===== src/rtl/data_packer.sv =====
// -----------------------------------------------------------------------------
// data_packer
//   Reads DATA_W-bit words from an upstream FIFO and packs WORDS of them into
//   one DATA_W*WORDS-bit output word. The first word of a group lands in the
//   least-significant slice and the last word in the most-significant slice.
//
// Ports
//   clk          : single clock, all state updates on the rising edge
//   rst          : synchronous, active-high reset
//   empty        : upstream FIFO empty flag (1 = no word available)
//   data_in      : upstream FIFO read data, valid one cycle after enable
//   enable       : upstream FIFO read strobe, one word consumed per high cycle
//   valid        : one-cycle pulse when a new packed word appears on data_out
//   data_out     : most recent completed packed word (held between updates)
//   o_dbg_state  : FSM state for observation (0 = REQ, 1 = CAP)
//
// Handshake
//   enable is asserted combinationally in REQ whenever empty is low and rst is
//   low. The FIFO presents the word during the following cycle (CAP), and it
//   is captured on the edge that ends CAP. enable is always low in CAP, so at
//   most one read is ever outstanding and each word takes at least 2 cycles.
// -----------------------------------------------------------------------------
module data_packer #(
  parameter int DATA_W = 16,
  parameter int WORDS  = 8
) (
  input  logic                      clk,
  input  logic                      rst,
  input  logic                      empty,
  input  logic [DATA_W-1:0]         data_in,
  output logic                      enable,
  output logic                      valid,
  output logic [DATA_W*WORDS-1:0]   data_out,
  output logic                      o_dbg_state
);

  localparam int TOT_W = DATA_W * WORDS;
  localparam int CNT_W = (WORDS > 1) ? $clog2(WORDS) : 1;
  localparam logic [CNT_W-1:0] LAST_CNT = CNT_W'(WORDS - 1);

  typedef enum logic {
    REQ = 1'b0,
    CAP = 1'b1
  } state_t;

  state_t             r_state;
  state_t             w_next_state;
  logic [CNT_W-1:0]   r_cnt;
  logic [TOT_W-1:0]   r_shift;
  logic [TOT_W-1:0]   r_dout;
  logic               r_valid;

  logic [TOT_W-1:0]   w_shift_next;
  logic               w_capture;
  logic               w_last;

  // FSM next state and read strobe. rst gates enable so no word is consumed
  // from the FIFO while the packer is being cleared.
  always_comb begin
    w_next_state = r_state;
    enable       = 1'b0;
    case (r_state)
      REQ: begin
        enable = !empty && !rst;
        if (!empty) w_next_state = CAP;
      end
      CAP: begin
        w_next_state = REQ;
      end
      default: w_next_state = REQ;
    endcase
  end

  // Shift toward the LSB with the new word entering the top slice, so after
  // WORDS captures the oldest word sits in bits [DATA_W-1:0].
  always_comb begin
    w_shift_next = r_shift;
    for (int i = 0; i < WORDS - 1; i++) begin
      w_shift_next[i*DATA_W +: DATA_W] = r_shift[(i+1)*DATA_W +: DATA_W];
    end
    w_shift_next[TOT_W-1 -: DATA_W] = data_in;
  end

  assign w_capture = (r_state == CAP);
  assign w_last    = w_capture && (r_cnt == LAST_CNT);

  always_ff @(posedge clk) begin
    if (rst) begin
      r_state <= REQ;
      r_cnt   <= '0;
      r_shift <= '0;
      r_dout  <= '0;
      r_valid <= 1'b0;
    end else begin
      r_state <= w_next_state;
      r_valid <= w_last;
      if (w_capture) begin
        r_shift <= w_shift_next;
        r_cnt   <= w_last ? '0 : r_cnt + 1'b1;
      end
      // The completing word is taken from the shift-next value so it is
      // included in the published pack on the same edge.
      if (w_last) begin
        r_dout <= w_shift_next;
      end
    end
  end

  assign valid       = r_valid;
  assign data_out    = r_dout;
  assign o_dbg_state = (r_state == CAP);

endmodule


===== config.mk =====
export PLATFORM = asap7
export DESIGN_NAME = data_packer
export DESIGN_NICKNAME = d
export VERILOG_FILES = /design/src/rtl/data_packer.sv
export SDC_FILE = /design/constraint.sdc
export NUM_CORES = 1
export LEC_CHECK = 0
export BUFFER_PORTS_ARGS = -buffer_cell BUFx2_ASAP7_75t_R
export CORE_MARGIN = 2
export CORE_UTILIZATION = 51
export CORNER = BC
export DETAILED_ROUTE_END_ITERATION = 16
export PLACE_DENSITY = 0.75
export SLEW_MARGIN = 20
export SYNTH_ARGS = -nofsm -noshare
export SYNTH_HDL_FRONTEND = slang
export SYNTH_SLANG_ARGS = --single-unit

===== constraint.sdc =====
# times in ps, capacitances in fF
create_clock -name clk -period 160 [get_ports clk]
set_input_delay 40 -clock clk [delete_from_list [all_inputs] [get_ports clk]]
set_output_delay 40 -clock clk [all_outputs]
set_load 10 [all_outputs]

===== asap7_excerpts/config.mk =====
# Excerpt of asap7/config.mk
# The design's config.mk overrides what is set with ?=.
export DONT_USE_CELLS          = *x1p*_ASAP7* *xp*_ASAP7*
export DONT_USE_CELLS          += SDF* ICG*
export IO_PLACER_H             ?= M4
export IO_PLACER_V             ?= M5
export MIN_ROUTING_LAYER       ?= M2
export MIN_CLK_ROUTING_LAYER   ?= M4
export MAX_ROUTING_LAYER       ?= M7

===== asap7_excerpts/tech.lef =====
# Excerpt of asap7/lef/asap7_tech_1x_201209.lef
LAYER M2
  TYPE ROUTING ;
  DIRECTION HORIZONTAL ;
  WIDTH 0.018 ;
  PITCH 0.045 0.036 ;
END M2
LAYER M3
  TYPE ROUTING ;
  DIRECTION VERTICAL ;
  PITCH 0.036 ;
  WIDTH 0.018 ;
END M3
LAYER M4
  TYPE ROUTING ;
  DIRECTION HORIZONTAL ;
  PITCH 0.048 ;
  WIDTH 0.024 ;
END M4
LAYER M5
  TYPE ROUTING ;
  DIRECTION VERTICAL ;
  PITCH 0.048 ;
  WIDTH 0.024 ;
END M5
LAYER M6
  TYPE ROUTING ;
  DIRECTION HORIZONTAL ;
  PITCH 0.064 ;
  WIDTH 0.032 ;
END M6
LAYER M7
  TYPE ROUTING ;
  DIRECTION VERTICAL ;
  PITCH 0.064 ;
  WIDTH 0.032 ;
  TYPE ROUTING ;
  DIRECTION VERTICAL ;
END M7
# Excerpt of asap7/lef/asap7sc7p5t_28_R_1x_220121a.lef
SITE asap7sc7p5t
  CLASS CORE ;
  SIZE 0.054 BY 0.270 ;
END asap7sc7p5t

===== asap7_excerpts/setRC.tcl =====
# Excerpt of asap7/setRC.tcl
# kohm/um and fF/um, for estimates until the routed wires are extracted.
set_layer_rc -layer M2 -resistance 4.62311E-02 -capacitance 1.84542E-01
set_layer_rc -layer M3 -resistance 3.63251E-02 -capacitance 1.53955E-01
set_layer_rc -layer M4 -resistance 2.03083E-02 -capacitance 1.89434E-01
set_layer_rc -layer M5 -resistance 1.93005E-02 -capacitance 1.71593E-01
set_layer_rc -layer M6 -resistance 1.18619E-02 -capacitance 1.76146E-01
set_layer_rc -layer M7 -resistance 1.25311E-02 -capacitance 1.47030E-01
set_wire_rc -signal -resistance 3.23151E-02 -capacitance 1.73323E-01
set_wire_rc -clock -resistance 5.13971E-02 -capacitance 1.44549E-01

===== asap7_excerpts/cells.lib =====
/* Excerpt of the cell library that the flow read, with its values unchanged. It holds, for a
   selection of cell families, the type with the most instances after synthesis of run 1. Some cells
   of the worst setup path after layout of run 1 are included. Some of that path's arcs have their
   delay table, in full. All files have the units and conditions of the first. Other cells,
   attributes and tables are omitted. */
/* asap7/lib/NLDM/asap7sc7p5t_INVBUF_RVT_FF_nldm_220122.lib.gz */
library (asap7sc7p5t_INVBUF_RVT_FF_nldm_211120) {
  delay_model : table_lookup;
  capacitive_load_unit (1,ff);
  leakage_power_unit : "1pW";
  time_unit : "1ps";
  voltage_unit : "1V";
  nom_temperature : 0;
  nom_voltage : 0.77;
  operating_conditions (PVT_0P77V_0C) {
    process : 1;
    temperature : 0;
    voltage : 0.77;
  }
  lu_table_template (delay_template_7x7_x1) {
    variable_1 : input_net_transition;
    variable_2 : total_output_net_capacitance;
  }
  cell (BUFx12f_ASAP7_75t_R) {
    area : 0.26244;
    pin (Y) {
      direction : output;
      function : "A";
      timing () {
        related_pin : "A";
        timing_sense : positive_unate;
        timing_type : combinational;
        cell_fall (delay_template_7x7_x1) {
          index_1 ("5, 10, 20, 40, 80, 160, 320");
          index_2 ("5.76, 11.52, 23.04, 46.08, 92.16, 184.32, 368.64");
          values ( \
            "12.252, 13.9989, 16.9135, 22.1278, 31.9075, 51.2091, 89.6831", \
            "13.8548, 15.603, 18.5397, 23.7199, 33.5404, 52.8436, 91.3182", \
            "16.8647, 18.6264, 21.5805, 26.7748, 36.5894, 55.8234, 94.3049", \
            "21.2243, 23.0763, 26.1282, 31.413, 41.3017, 60.529, 99.0054", \
            "27.3667, 29.3252, 32.5475, 37.9913, 47.9343, 67.343, 105.668", \
            "35.987, 38.1467, 41.6004, 47.2449, 57.2506, 76.5994, 115.15", \
            "48.4865, 50.9096, 54.6943, 60.816, 71.0482, 90.4158, 128.824" \
          );
        }
      }
    }
    pin (A) {
      direction : input;
      capacitance : 2.60175;
    }
  }
  cell (INVx1_ASAP7_75t_R) {
    area : 0.04374;
    leakage_power () {
      value : 32.6162;
    }
    pin (Y) {
      direction : output;
      function : "!A";
    }
    pin (A) {
      direction : input;
      capacitance : 0.683716;
    }
  }
}
/* asap7/lib/NLDM/asap7sc7p5t_OA_RVT_FF_nldm_211120.lib.gz */
library (asap7sc7p5t_OA_RVT_FF_nldm_211120) {
  cell (OA211x2_ASAP7_75t_R) {
    area : 0.11664;
    leakage_power () {
      value : 109.87;
    }
    pin (Y) {
      direction : output;
      function : "(A1 * B * C) + (A2 * B * C)";
    }
    pin (A1) {
      direction : input;
      capacitance : 0.541166;
    }
    pin (A2) {
      direction : input;
      capacitance : 0.570419;
    }
    pin (B) {
      direction : input;
      capacitance : 0.437017;
    }
    pin (C) {
      direction : input;
      capacitance : 0.447261;
    }
  }
}
/* asap7/lib/NLDM/asap7sc7p5t_SIMPLE_RVT_FF_nldm_211120.lib.gz */
library (asap7sc7p5t_SIMPLE_RVT_FF_nldm_250407) {
  lu_table_template (delay_template_7x7) {
    variable_1 : input_net_transition;
    variable_2 : total_output_net_capacitance;
  }
  cell (AND3x4_ASAP7_75t_R) {
    area : 0.20412;
    pin (Y) {
      direction : output;
      function : "(A * B * C)";
      timing () {
        related_pin : "A";
        timing_sense : positive_unate;
        timing_type : combinational;
        cell_fall (delay_template_7x7) {
          index_1 ("5, 10, 20, 40, 80, 160, 320");
          index_2 ("2.88, 5.76, 11.52, 23.04, 46.08, 92.16, 184.32");
          values ( \
            "17.0091, 19.4807, 23.5707, 30.7913, 44.4853, 71.5278, 125.415", \
            "18.6699, 21.1227, 25.23, 32.4551, 46.1569, 73.1899, 127.084", \
            "21.9966, 24.4454, 28.5564, 35.7912, 49.5017, 76.5257, 130.418", \
            "27.5416, 30.0981, 34.3032, 41.593, 55.2894, 82.3179, 136.224", \
            "35.4011, 38.1602, 42.5561, 50.0237, 63.8802, 90.8769, 144.778", \
            "46.7162, 49.7926, 54.5712, 62.287, 76.2523, 103.268, 157.198", \
            "63.364, 66.8129, 72.1177, 80.4668, 94.6754, 121.648, 175.415" \
          );
        }
      }
    }
    pin (A) {
      direction : input;
      capacitance : 1.08526;
    }
    pin (B) {
      direction : input;
      capacitance : 1.04071;
    }
    pin (C) {
      direction : input;
      capacitance : 1.07619;
    }
  }
  cell (NAND2x1_ASAP7_75t_R) {
    area : 0.08748;
    cell_leakage_power : 73.0228;
    leakage_power () {
      value : 73.0228;
    }
    pin (Y) {
      direction : output;
      function : "(!A) + (!B)";
    }
    pin (A) {
      direction : input;
      capacitance : 1.07898;
    }
    pin (B) {
      direction : input;
      capacitance : 1.08055;
    }
  }
}
/* asap7/lib/NLDM/asap7sc7p5t_SEQ_RVT_FF_nldm_220123.lib */
library (asap7sc7p5t_SEQ_RVT_FF_nldm_220123) {
  lu_table_template (delay_template_7x7) {
    variable_1 : input_net_transition;
    variable_2 : total_output_net_capacitance;
  }
  cell (DFFHQNx1_ASAP7_75t_R) {
    area : 0.2916;
    leakage_power () {
      value : 150.698;
    }
    pin (QN) {
      direction : output;
      function : "IQN";
    }
    pin (CLK) {
      direction : input;
      capacitance : 0.52201;
    }
    pin (D) {
      direction : input;
      capacitance : 0.62135;
    }
    ff (IQN,IQNN) {
      clocked_on : "CLK";
      next_state : "!D";
    }
  }
  cell (DFFHQNx3_ASAP7_75t_R) {
    area : 0.32076;
    pin (QN) {
      direction : output;
      function : "IQN";
      timing () {
        related_pin : "CLK";
        timing_sense : non_unate;
        timing_type : rising_edge;
        cell_fall (delay_template_7x7) {
          index_1 ("5, 10, 20, 40, 80, 160, 320");
          index_2 ("1.44, 2.88, 5.76, 11.52, 23.04, 46.08, 92.16");
          values ( \
            "45.9296, 49.1891, 54.5272, 62.8761, 75.4784, 96.2935, 133.719", \
            "47.4838, 50.7415, 56.0784, 64.429, 77.0307, 97.8487, 135.27", \
            "50.23, 53.4892, 58.8273, 67.1793, 79.7628, 100.596, 138.019", \
            "54.1743, 57.4321, 62.7642, 71.1176, 83.7123, 104.538, 141.963", \
            "59.3626, 62.6283, 67.9626, 76.3194, 88.9156, 109.748, 147.173", \
            "65.972, 69.2251, 74.5585, 82.9067, 95.5127, 116.288, 153.735", \
            "74.0759, 77.332, 82.6652, 91.0135, 103.606, 124.422, 161.846" \
          );
        }
      }
    }
    pin (CLK) {
      direction : input;
      capacitance : 0.522174;
    }
    pin (D) {
      direction : input;
      capacitance : 0.621641;
    }
    ff (IQN,IQNN) {
      clocked_on : "CLK";
      next_state : "!D";
    }
  }
}

==> Word-level counts from Yosys, hierarchy flattened <==
Cells that the tools add are included.
{ "word_totals": {"output_inout_bits": 131, "ff_bits": 261, "elab_cells": 16, "in_bits": 19} }
{ "op_classes": {"n_bitwise": 1, "n_eq_ne": 1, "n_addsub": 1, "n_reduce_logical": 4, "n_mux": 4} }
{ "op_table": {"columns": ["op", "count"], "rows": [
  ["$add 3x1->3 const B", 1],
  ["$eq 3x3->1 const B", 1],
  ["$mux 3", 1],
  ["$logic_and 1x1->1", 2],
  ["$logic_not 1->1", 2],
  ["$mux 1", 2],
  ["$pmux 1 s2", 1],
  ["$not 1->1", 1]
]} }

==> Logic depth before layout (Yosys ltp) <==
Gate-level depths: netlist of run 1.
{ "logic_depth": {"word_depth": 3, "ltp_mapped": 7, "ltp_nobuf": 4} }

==> Worst setup path after synthesis of run 1 <==
Ideal clock, no wire load.
{ "synth_timing": {"path_kind": "reg2out", "startpoint": "reg r_state (netlist: o_dbg_state)", "endpoint": "out enable", "n_path_buf": 3, "required_ps": 120.0, "setup_slack_ps": -33.8, "path_stages_with_launch": 5, "arrival_ps": 153.8, "path_cell_list": "DFFHQNx1 > BUFx2 > BUFx2 > BUFx2 > AND3x1"} }
{ "synth_via": {"elab_chain_cells": 1} }
{ "synth_lines": {"columns": ["item", "line_no", "text"], "rows": [
  ["start, declared", "46", "state_t r_state;"],
  ["start signal, assigned", "95", "r_state <= w_next_state;"],
  ["$mux 1", "62", "case (r_state)"],
  ["end, declared", "31", "output logic enable,"]
]} }
No other way between the ends.

==> Worst setup path in the final report of run 1 <==
Same ends and word-level chain as after synthesis.

==> Cells and area after synthesis of run 1, for the excerpt's cell types <==
{ "synth_cell_usage": {"columns": ["lib_cell", "count", "area_um2"], "rows": [
  ["DFFHQNx1", 245, 71.442],
  ["INVx1", 214, 9.360],
  ["OA211x2", 112, 13.064],
  ["NAND2x1", 111, 9.710],
  ["types not in the excerpt (15)", 217, 22.949],
  ["all cells", 899, 126.525]
]} }

==> Cell delays on the worst setup path of the routed design of run 1 <==
Loads are pin plus wire capacitance. Wire resistance can move a delay away from a plain table lookup.
{ "layout_path_start": {"path_kind": "reg2out", "launch_clk_at_ps": 71.5} }
{ "layout_arcs": {"columns": ["lib_cell", "pins", "edge_in_out", "wire_delay_in_ps", "input_transition_ps", "fanout", "output_load_fF", "cell_delay_ps", "out_arrival_ps"], "rows": [
  ["DFFHQNx3", "CLK to QN", "rise to fall", 0.0, 12.0, 2, 2.34, 50.0, 121.5],
  ["BUFx6f", "A to Y", "fall to fall", 0.2, 20.3, 2, 3.66, 16.7, 138.5],
  ["BUFx12f", "A to Y", "fall to fall", 0.7, 7.5, 3, 4.15, 12.4, 151.5],
  ["AND3x4", "A to Y", "fall to fall", 0.4, 5.9, 1, 3.24, 17.4, 169.3],
  ["BUFx12f", "A to Y", "fall to fall", 0.6, 9.7, 1, 10.34, 14.6, 184.5]
]} }
{ "layout_path_end": {"arrival_ps": 185.7, "required_ps": 120.0, "setup_slack_ps": -65.7} }

==> results of run 1 <==
-- cell type report --
cell class / count / area, um^2
clock buffer: 42 / 5.85
clock inverter: 1 / 0.117
fill: 870 / 59.4
inverter: 215 / 10.1
multi-input combinational: 365 / 42.5
sequential: 245 / 71.5
tap: 114 / 3.32
timing repair buffer: 359 / 48.2
-- per-stage QoR --
step,cells,cell area (um^2),setup TNS (ps),worst slack [ps],hold WS (ps)
6_report,1341,182,-9282,-65.7,5.38
5_1_grt,1341,182,-10918,-73.1,0.760
4_1_cts,1290,170,-12015,-65.5,0.295
3_5_place_dp,1129,140,-1593,-14.5,35.3
3_3_place_gp,1129,140,-1540,-14.0,35.2
2_1_floorplan,899,127,-1383,-20.3,34.7
-- timing repair --
| item | CTS | global route |
|---|---|---|
| gates cloned | 28 | 18 |
| resized for setup | 502 | 134 |
| setup buffers | 56 | 42 |
| hold buffers | 34 | 3 |
| endpoints found under the setup margin | 303 | 361 |
| hold endpoints to repair | 31 | 3 |
| pin swaps | 70 | 57 |
-- worst max-delay path, stage by stage (launching register included) --
cell and delay (ps):
DFFHQNx3 50, BUFx6f 17, BUFx12f 12, AND3x4 17, BUFx12f 15
-- final timing paths --
kind	start	end	cells after the start
hold / removal	data_in[6]	data_out[118]$_SDFFE_PP0P_	4
setup / recovery	o_dbg_state$_SDFF_PP0_	enable	4
setup reg to reg	o_dbg_state$_SDFF_PP0_	data_out[96]$_SDFFE_PP0P_	8
hold reg to reg	r_shift[27]$_SDFFE_PP0P_	data_out[11]$_SDFFE_PP0P_	1
-- cell usage after synthesis (all sizes together) --
| library cell | count |
|---|---|
| OR3 | 2 |
| AND3 | 3 |
| OAI22 | 30 |
| OA211 | 112 |
| XOR2 | 1 |
| INV | 215 |
| AO32 | 98 |
| NAND2 | 111 |
| BUF | 76 |
| AND2 | 1 |
| DFFHQN | 245 |
| OR4 | 1 |
| OR2 | 2 |
| AOI21 | 1 |
| OAI21 | 1 |
-- report_power, final --
part           leakage (uW)  internal [uW]  switching, uW
logic                 0.103            275            214
clock network       0.00490            895            792
registers            0.0402           2400           66.8
-- layer usage --
metal	up-vias	share of wire, %	GRT usage (%)
M7	-	0	0
M6	0	0	0
M1	3639	-	-
M5	0	4.4	2.88
M2	5307	33	20.0
M4	140	11	3.36
M3	716	52	19.8
-- registers in the layout (all words and copies together), names as in the netlist --
| register | flops |
|---|---|
| r_shift | 112 |
| r_cnt | 3 |
| data_out | 128 |
| o_dbg_state | 1 |
| valid | 1 |
-- kinds of logic after synthesis --
family	synth area share, %
buf+inv	12.0
flops	56.5
compound gates	23.1
simple gates	8.31
xor+xnor	0.127
==> impl_metrics.toml, run 1 <==
[clock_tree]
cts_buffer_depth = 3
tritoncts = "done"
cts_buffers = 27
h-tree-depth = 1
cts_num_sinks = 245
root_buffer = "BUFx4"
clkTransAtPathRegs_ps = 12
clk_latency_ps = 73

[route]
drt_first_iter_violations = 340
wl_per_cell_um = 2.56
wl_m4_um = 378
avgViaCountPerCell = 7.31
num_vias = 9802
drt-pass1-iter-count = 4
m2Wirelength_mm = 1.13
totalWireLength_mm = 3.44
ant_nets = 0
wl_m3_mm = 1.78
drc = 0

[timing]
rsz0062_at_grt = "yes"
fin_crit_ps = 226
fin_skew_ps = 5.54
setup_ws_ps = -65.7
fin_crit_sh_pct = 141
relSlewSlack_pct = 85.3
hold_violations = 0
drv_slew = 0
worst_slew_pin_slew_ps = 47.0
clock.fmax_mhz = 4430
setup_viol = 360

[synthesis]
synth.avg_cell_area_um2 = 0.141
ys_top_cells_by_area = "DFFHQNx1, OA211x2, AO32x1, NAND2x1, INVx1"
synth_area_um2 = 127
syn-num-nets = 918
synth_seq_cells = 245
synth_largest_area_cell = "DFFHQNx1"
yosysSeqAreaShare_pct = 56.5
ys_types = 19
yosys_warnings = 1
synthCells = 899
synth_top_area_share_pct = 56.5

[grt]
grt_pass1_wl_mm = 4.80
grt_max_degree = 38
track_usage_pct = 9.47
overflow = 0
grt_pass1_vias = 8701

[pwr]
p_leak_uw = 0.148
peakVddDrop_v = 0.0123
power_density_nw_per_um2 = 25600
finalPower_uw = 4650

[floorplanning]
fp-row-count = 57
initial_core_util_pct = 52.5
dieArea_um2 = 390
die_height_um = 19.8
chipWidth_um = 19.8
coreArea_um2 = 241
pin_count = 150

[final_layout]
nets = 1232
post-route-util_pct = 75.3
layout_common_cells = "DFFHQNx1, BUFx6f, INVx1, OA211x2, AO32x1"
drive_gt1_share_pct = 50.3
antenna_cells = 0
final_common_cell = "DFFHQNx1"
synthToLayoutAreaGrowth_pct = 43.5

[place]
portBuffers = 149
dpl.hpwl_mm = 1.99
gp_congestion = 0.558

[hold_path]
min-delay-path-class = "input port to register"

[critical_path]
cp-end-kind = "output pin"
critPathLaunchType = "register"
path_class = "register to output pin"
cp_max_fo = 3
r2r_setup_slack_ps = -47
cp.arrival_ps = 186
critPathRequiredTime_ps = 120

[outcome]
status = "finished with violations"
violations = "negative setup slack"

[job]
max_cap_viol_count = 0
Power figures use the tool's default switching activity.
==> inputs of run 2 (changes only) <==
--- a/config.mk
+++ b/config.mk
@@ -10,6 +10,7 @@
 export CORE_UTILIZATION = 51
 export CORNER = BC
 export DETAILED_ROUTE_END_ITERATION = 16
+export GPL_TIMING_DRIVEN = 0
 export PLACE_DENSITY = 0.75
 export SLEW_MARGIN = 20
 export SYNTH_ARGS = -nofsm -noshare
==> impl_metrics.toml, run 2 (synthesis gave the netlist of run 1 again) <==
[pwr]
power_density_nw_per_um2 = 25500
p_leak_uw = 0.143
peakVddDrop_v = 0.0109
finalPower_uw = 4550

[place]
portBuffers = 149
dpl.hpwl_mm = 2.18
gp_congestion = 0.569
place_inst = 1162
place_area_um2 = 141

[critical_path]
worst_path_largest_cell_delay_ps = 42
timing.rr.end = "data_out[27]$_SDFFE_PP0P_"
path_delay_family = "buffers and inverters"
cp-end-kind = "output pin"
cp.arrival_ps = 191
cp_max_fo = 3
path_class = "register to output pin"
critPathLaunchType = "register"
crit_buf_inv = 4
crit_chain = "BUFx6f, BUFx12f, BUFx12f, AND3x4, BUFx12f"
critPathRequiredTime_ps = 120
worst_path_max_delay_cell = "DFFHQNx1"
r2r_cells = 8
rr_startpoint = "o_dbg_state$_SDFF_PP0_"
r2r_setup_slack_ps = -36
crit_top_cell = "BUFx12f"

[timing]
hold_slack_ps = 3.96
worst_slew_pin_slew_ps = 46.9
fin_crit_ps = 231
fin_crit_sh_pct = 144
setup_ws_ps = -70.5
clock.fmax_mhz = 4340
tns_ps = -6372
hold_violations = 0
fin_skew_ps = 4.64
setup_viol = 305
drv_slew = 0
relSlewSlack_pct = 85.4
rsz0062_at_grt = "yes"

[clock_tree]
clk_latency_ps = 72
cts_buffer_depth = 3
tritoncts = "done"
h-tree-depth = 1
root_buffer = "BUFx4"
clkTransAtPathRegs_ps = 12
cts_num_sinks = 245
cts_buffers = 27

[route]
num_vias = 9692
totalWireLength_mm = 3.31
drc = 0
ant_nets = 0
drt-pass1-iter-count = 4
avgViaCountPerCell = 7.19
drt_first_iter_violations = 209
wl_per_cell_um = 2.46

[final_layout]
antenna_cells = 0
layoutNonFillerInstCount = 1348
synthToLayoutAreaGrowth_pct = 41.0
multi_input_area_um2 = 41.3
layout_common_cells = "DFFHQNx1, INVx1, BUFx6f, OA211x2, BUFx2"
final_area_um2 = 178
fillers = 982
drive_gt1_share_pct = 49.0
nets = 1240
largest_reg_flops = 128
final_common_cell = "DFFHQNx1"
regArea_um2 = 71.4

[grt]
grt_max_degree = 13
track_usage_pct = 9.46
overflow = 0
grt_pass1_wl_mm = 4.76
grt_pass1_vias = 8625

[floorplanning]
fp-row-count = 57
coreArea_um2 = 241
die_height_um = 19.8
initial_core_util_pct = 52.5
pin_count = 150
dieArea_um2 = 390
chipWidth_um = 19.8

[hold_path]
min-delay-path-class = "input port to register"
min_path_cells = 3
min-delay-start = "data_in[4]"
min_to = "r_shift[116]$_SDFFE_PP0P_"

[job]
max_cap_viol_count = 0

[outcome]
violations = "negative setup slack"
status = "finished with violations"
==> run 2: worst max-delay path by stage <==
| stage | start | endpoint | slack [ps] | cells after the start |
|---|---|---|---|---|
| after floorplan | r_cnt[0]$_SDFFE_PP0P_ | data_out[111]$_SDFFE_PP0P_ | -20 | 7 |
| after global placement | o_dbg_state$_SDFF_PP0_ | enable | -58 | 5 |
| after detailed placement | o_dbg_state$_SDFF_PP0_ | enable | -58 | 5 |
| after CTS | o_dbg_state$_SDFF_PP0_ | enable | -71 | 5 |
| after global routing | o_dbg_state$_SDFF_PP0_ | enable | -77 | 5 |
| final | o_dbg_state$_SDFF_PP0_ | enable | -71 | 5 |
==> run 2: tightest hold or removal path: stages <==
cell and delay (ps):
BUFx2 11, BUFx2 14, OA211x2 22
==> run 2: area by class of cell <==
class	instances	share of cell area [%]
sequential	245	40.0
multi-input combinational	363	23.1
tap	114	1.86
buffer	75	5.65
clock buffer	42	3.24
inverter	215	5.71
timing repair buffer	292	20.2
timing repair inverter	2	0.147
==> run 2: stage by stage <==
stage	worst slack (ps)	utilization, %
2_1_floorplan	-20.3	-
5_1_grt	-76.6	74.0
3_5_place_dp	-58.5	58.5
4_1_cts	-71.5	70.7
6_report	-70.5	74.0
3_3_place_gp	-57.8	58.5
==> run 2: layer usage <==
metal | track usage (%) | wire, um
M2 | 20.5 | 1130
M3 | 19.6 | 1640
M4 | 3.17 | 392
M5 | 2.77 | 149
M6 | 0 | 0
M7 | 0 | 0
==> run 2: what timing repair did <==
item,4_1_cts,5_1_grt
hold buffers,34,9
cloned,17,9
pin swaps,58,33
setup endpoints to repair,352,355
setup buffers,53,26
gates resized for setup,560,122
hold endpoints to repair,31,9
==> run 2: power breakdown <==
part	total [uW]	internal, uW	switching (uW)
clock network	1650	869	782
registers	2470	2400	62.7
logic	427	227	200
==> inputs of run 3 (changes only) <==
--- a/config.mk
+++ b/config.mk
@@ -7,11 +7,11 @@
 export LEC_CHECK = 0
 export BUFFER_PORTS_ARGS = -buffer_cell BUFx2_ASAP7_75t_R
 export CORE_MARGIN = 2
-export CORE_UTILIZATION = 51
+export CORE_UTILIZATION = 57
 export CORNER = BC
 export DETAILED_ROUTE_END_ITERATION = 16
 export GPL_TIMING_DRIVEN = 0
-export PLACE_DENSITY = 0.75
+export PLACE_DENSITY = 0.79
 export SLEW_MARGIN = 20
 export SYNTH_ARGS = -nofsm -noshare
 export SYNTH_HDL_FRONTEND = slang
==> constraint.sdc (replaced) <==
# times in ps, capacitances in fF
create_clock -name clk -period 230 [get_ports clk]
set_input_delay 57.5 -clock clk [delete_from_list [all_inputs] [get_ports clk]]
set_output_delay 57.5 -clock clk [all_outputs]
set_load 10 [all_outputs]
==> impl_metrics.toml, run 3 (synthesis gave the netlist of run 1 again) <==
[timing]
setup_viol = 1
clock.fmax_mhz = 4140
hold_violations = 0
drv_slew = 0
setup_ws_ps = -11.4
worst_slew_pin_slew_ps = 52.6
fin_crit_ps = 241
hold_slack_ps = 9.42
relSlewSlack_pct = 83.6
fin_skew_ps = 6.19
rsz0062_at_grt = "yes"
fin_crit_sh_pct = 105

[pwr]
intPower_uw = 2370
pwr-share-clk_pct = 36.6
p_leak_uw = 0.0938
peakVddDrop_v = 0.00675
switchingPower_uw = 696
p_comb_share_pct = 7.6
power_density_nw_per_um2 = 20600
p_sw_share_pct = 22.7
power_frac_seq_pct = 55.9
finalPower_uw = 3070

[critical_path]
path_class = "register to output pin"
cp_max_fo = 2
rr_startpoint = "o_dbg_state$_SDFF_PP0_"
startpoint = "o_dbg_state$_SDFF_PP0_"
r2r_cells = 8
worstSetupEndpoint = "enable"
critPathRequiredTime_ps = 173
critPathLaunchType = "register"
cp.arrival_ps = 184
timing.rr.end = "r_shift[69]$_SDFFE_PP0P_"
r2r_setup_slack_ps = 22
cp-end-kind = "output pin"

[route]
avgViaCountPerCell = 7.23
drc = 0
num_vias = 8823
drt-pass1-iter-count = 4
totalWireLength_mm = 2.79
wl_per_cell_um = 2.29
ant_nets = 0
drt_first_iter_violations = 243

[final_layout]
layoutNonFillerInstCount = 1221
drive_gt1_share_pct = 37.6
largest_reg_flops = 128
fillers = 1100
post-route-util_pct = 68.9
synthToLayoutAreaGrowth_pct = 17.5
layout_common_cells = "DFFHQNx1, BUFx2, INVx1, OA211x2, NAND2x1"
nets = 1120
antenna_cells = 0
final_common_cell = "DFFHQNx1"

[place]
place_inst = 1156
portBuffers = 149
gp_congestion = 0.579
post-place-ws_ps = -6.00
dpl.hpwl_mm = 2.11

[floorplanning]
initial_core_util_pct = 58.7
chipWidth_um = 18.9
pin_count = 150
fp-row-count = 54
die_height_um = 18.9
coreArea_um2 = 216
dieArea_um2 = 357

[clock_tree]
cts_num_sinks = 245
tritoncts = "done"
root_buffer = "BUFx4"
cts_buffers = 27
cts_buffer_depth = 3
clkTransAtPathRegs_ps = 12
h-tree-depth = 1
clk_latency_ps = 73

[hold_path]
min-delay-start = "data_in[8]"
min-delay-path-class = "input port to register"

[outcome]
violations = "negative setup slack"
status = "finished with violations"

[grt]
grt_pass1_wl_mm = 4.32
track_usage_pct = 9.12
grt_pass1_vias = 8032
grt_max_degree = 19
overflow = 0

[job]
max_cap_viol_count = 0
[run 3: cell types whose count changed in the layout (fill, tap and decap cells not counted), sizes merged]
cell / change
INV: -1
BUF: -120
[run 3: what timing repair did]
action                                  4_1_cts  5_1_grt
resized for setup                            18        1
pin swaps                                     1        0
endpoints found under the setup margin        2        2
hold buffers                                 15        2
setup buffers                                 8        1
endpoints found under the hold margin        15        2
[run 3: cell type report]
class / count / area, um^2 / share of cell area (%)
flip-flops and latches: 245 / 71.4 / 48.1
multi-input cells: 363 / 39.9 / 26.9
well taps: 108 / 3.15 / 2.12
plain buffers: 74 / 5.83 / 3.92
repair buffers: 175 / 13.2 / 8.88
clock inverters: 1 / 0.0729 / 0.0490
inverters: 215 / 9.51 / 6.39
clock buffers: 40 / 5.54 / 3.73
[run 3: power groups by stage]
stage | Sequential, uW | Combinational [uW] | Clock (uW)
2_1_floorplan | 1760 | 177 | 0
3_3_place_gp | 1760 | 213 | 0
3_5_place_dp | 1760 | 214 | 0
4_1_cts | 1710 | 231 | 1120
5_1_grt | 1710 | 243 | 1170
6_report | 1710 | 232 | 1120
[run 3: metal layers]
| metal | wire length [um] | share of wire, % | up-vias | track usage (%) |
|---|---|---|---|---|
| M1 | - | - | 3407 | - |
| M2 | 984 | 35 | 4718 | 19.5 |
| M3 | 1380 | 49 | 575 | 19.1 |
| M4 | 323 | 12 | 123 | 3.34 |
| M5 | 108 | 3.9 | 0 | 2.32 |
| M6 | 0 | 0 | 0 | 0 |
| M7 | 0 | 0 | - | 0 |
[run 3: worst max-delay path, cell delays in order, from the launching register on]
cell	delay, ps
DFFHQNx1	43
BUFx6f	17
BUFx12f	12
AND3x1	20
BUFx6f	17
[run 3: worst min path at each step]
| stage | to | slack (ps) | cells after the start |
|---|---|---|---|
| finish | data_out[120]$_SDFFE_PP0P_ | 9 | 3 |
| global route | data_out[120]$_SDFFE_PP0P_ | 6 | 3 |
| CTS | data_out[115]$_SDFFE_PP0P_ | 0.3 | 2 |
| detailed placement | data_out[0]$_SDFFE_PP0P_ | 35 | 1 |
| global placement | data_out[12]$_SDFFE_PP0P_ | 36 | 1 |
| floorplan | data_out[0]$_SDFFE_PP0P_ | 35 | 1 |
[run 3: per-stage QoR]
stage | cell area (um^2) | setup TNS (ps)
floorplan | 127 | 0
global placement | 141 | -4.59
detailed placement | 141 | -6.00
CTS | 149 | -30.3
global route | 149 | -26.7
finish | 149 | -11.4
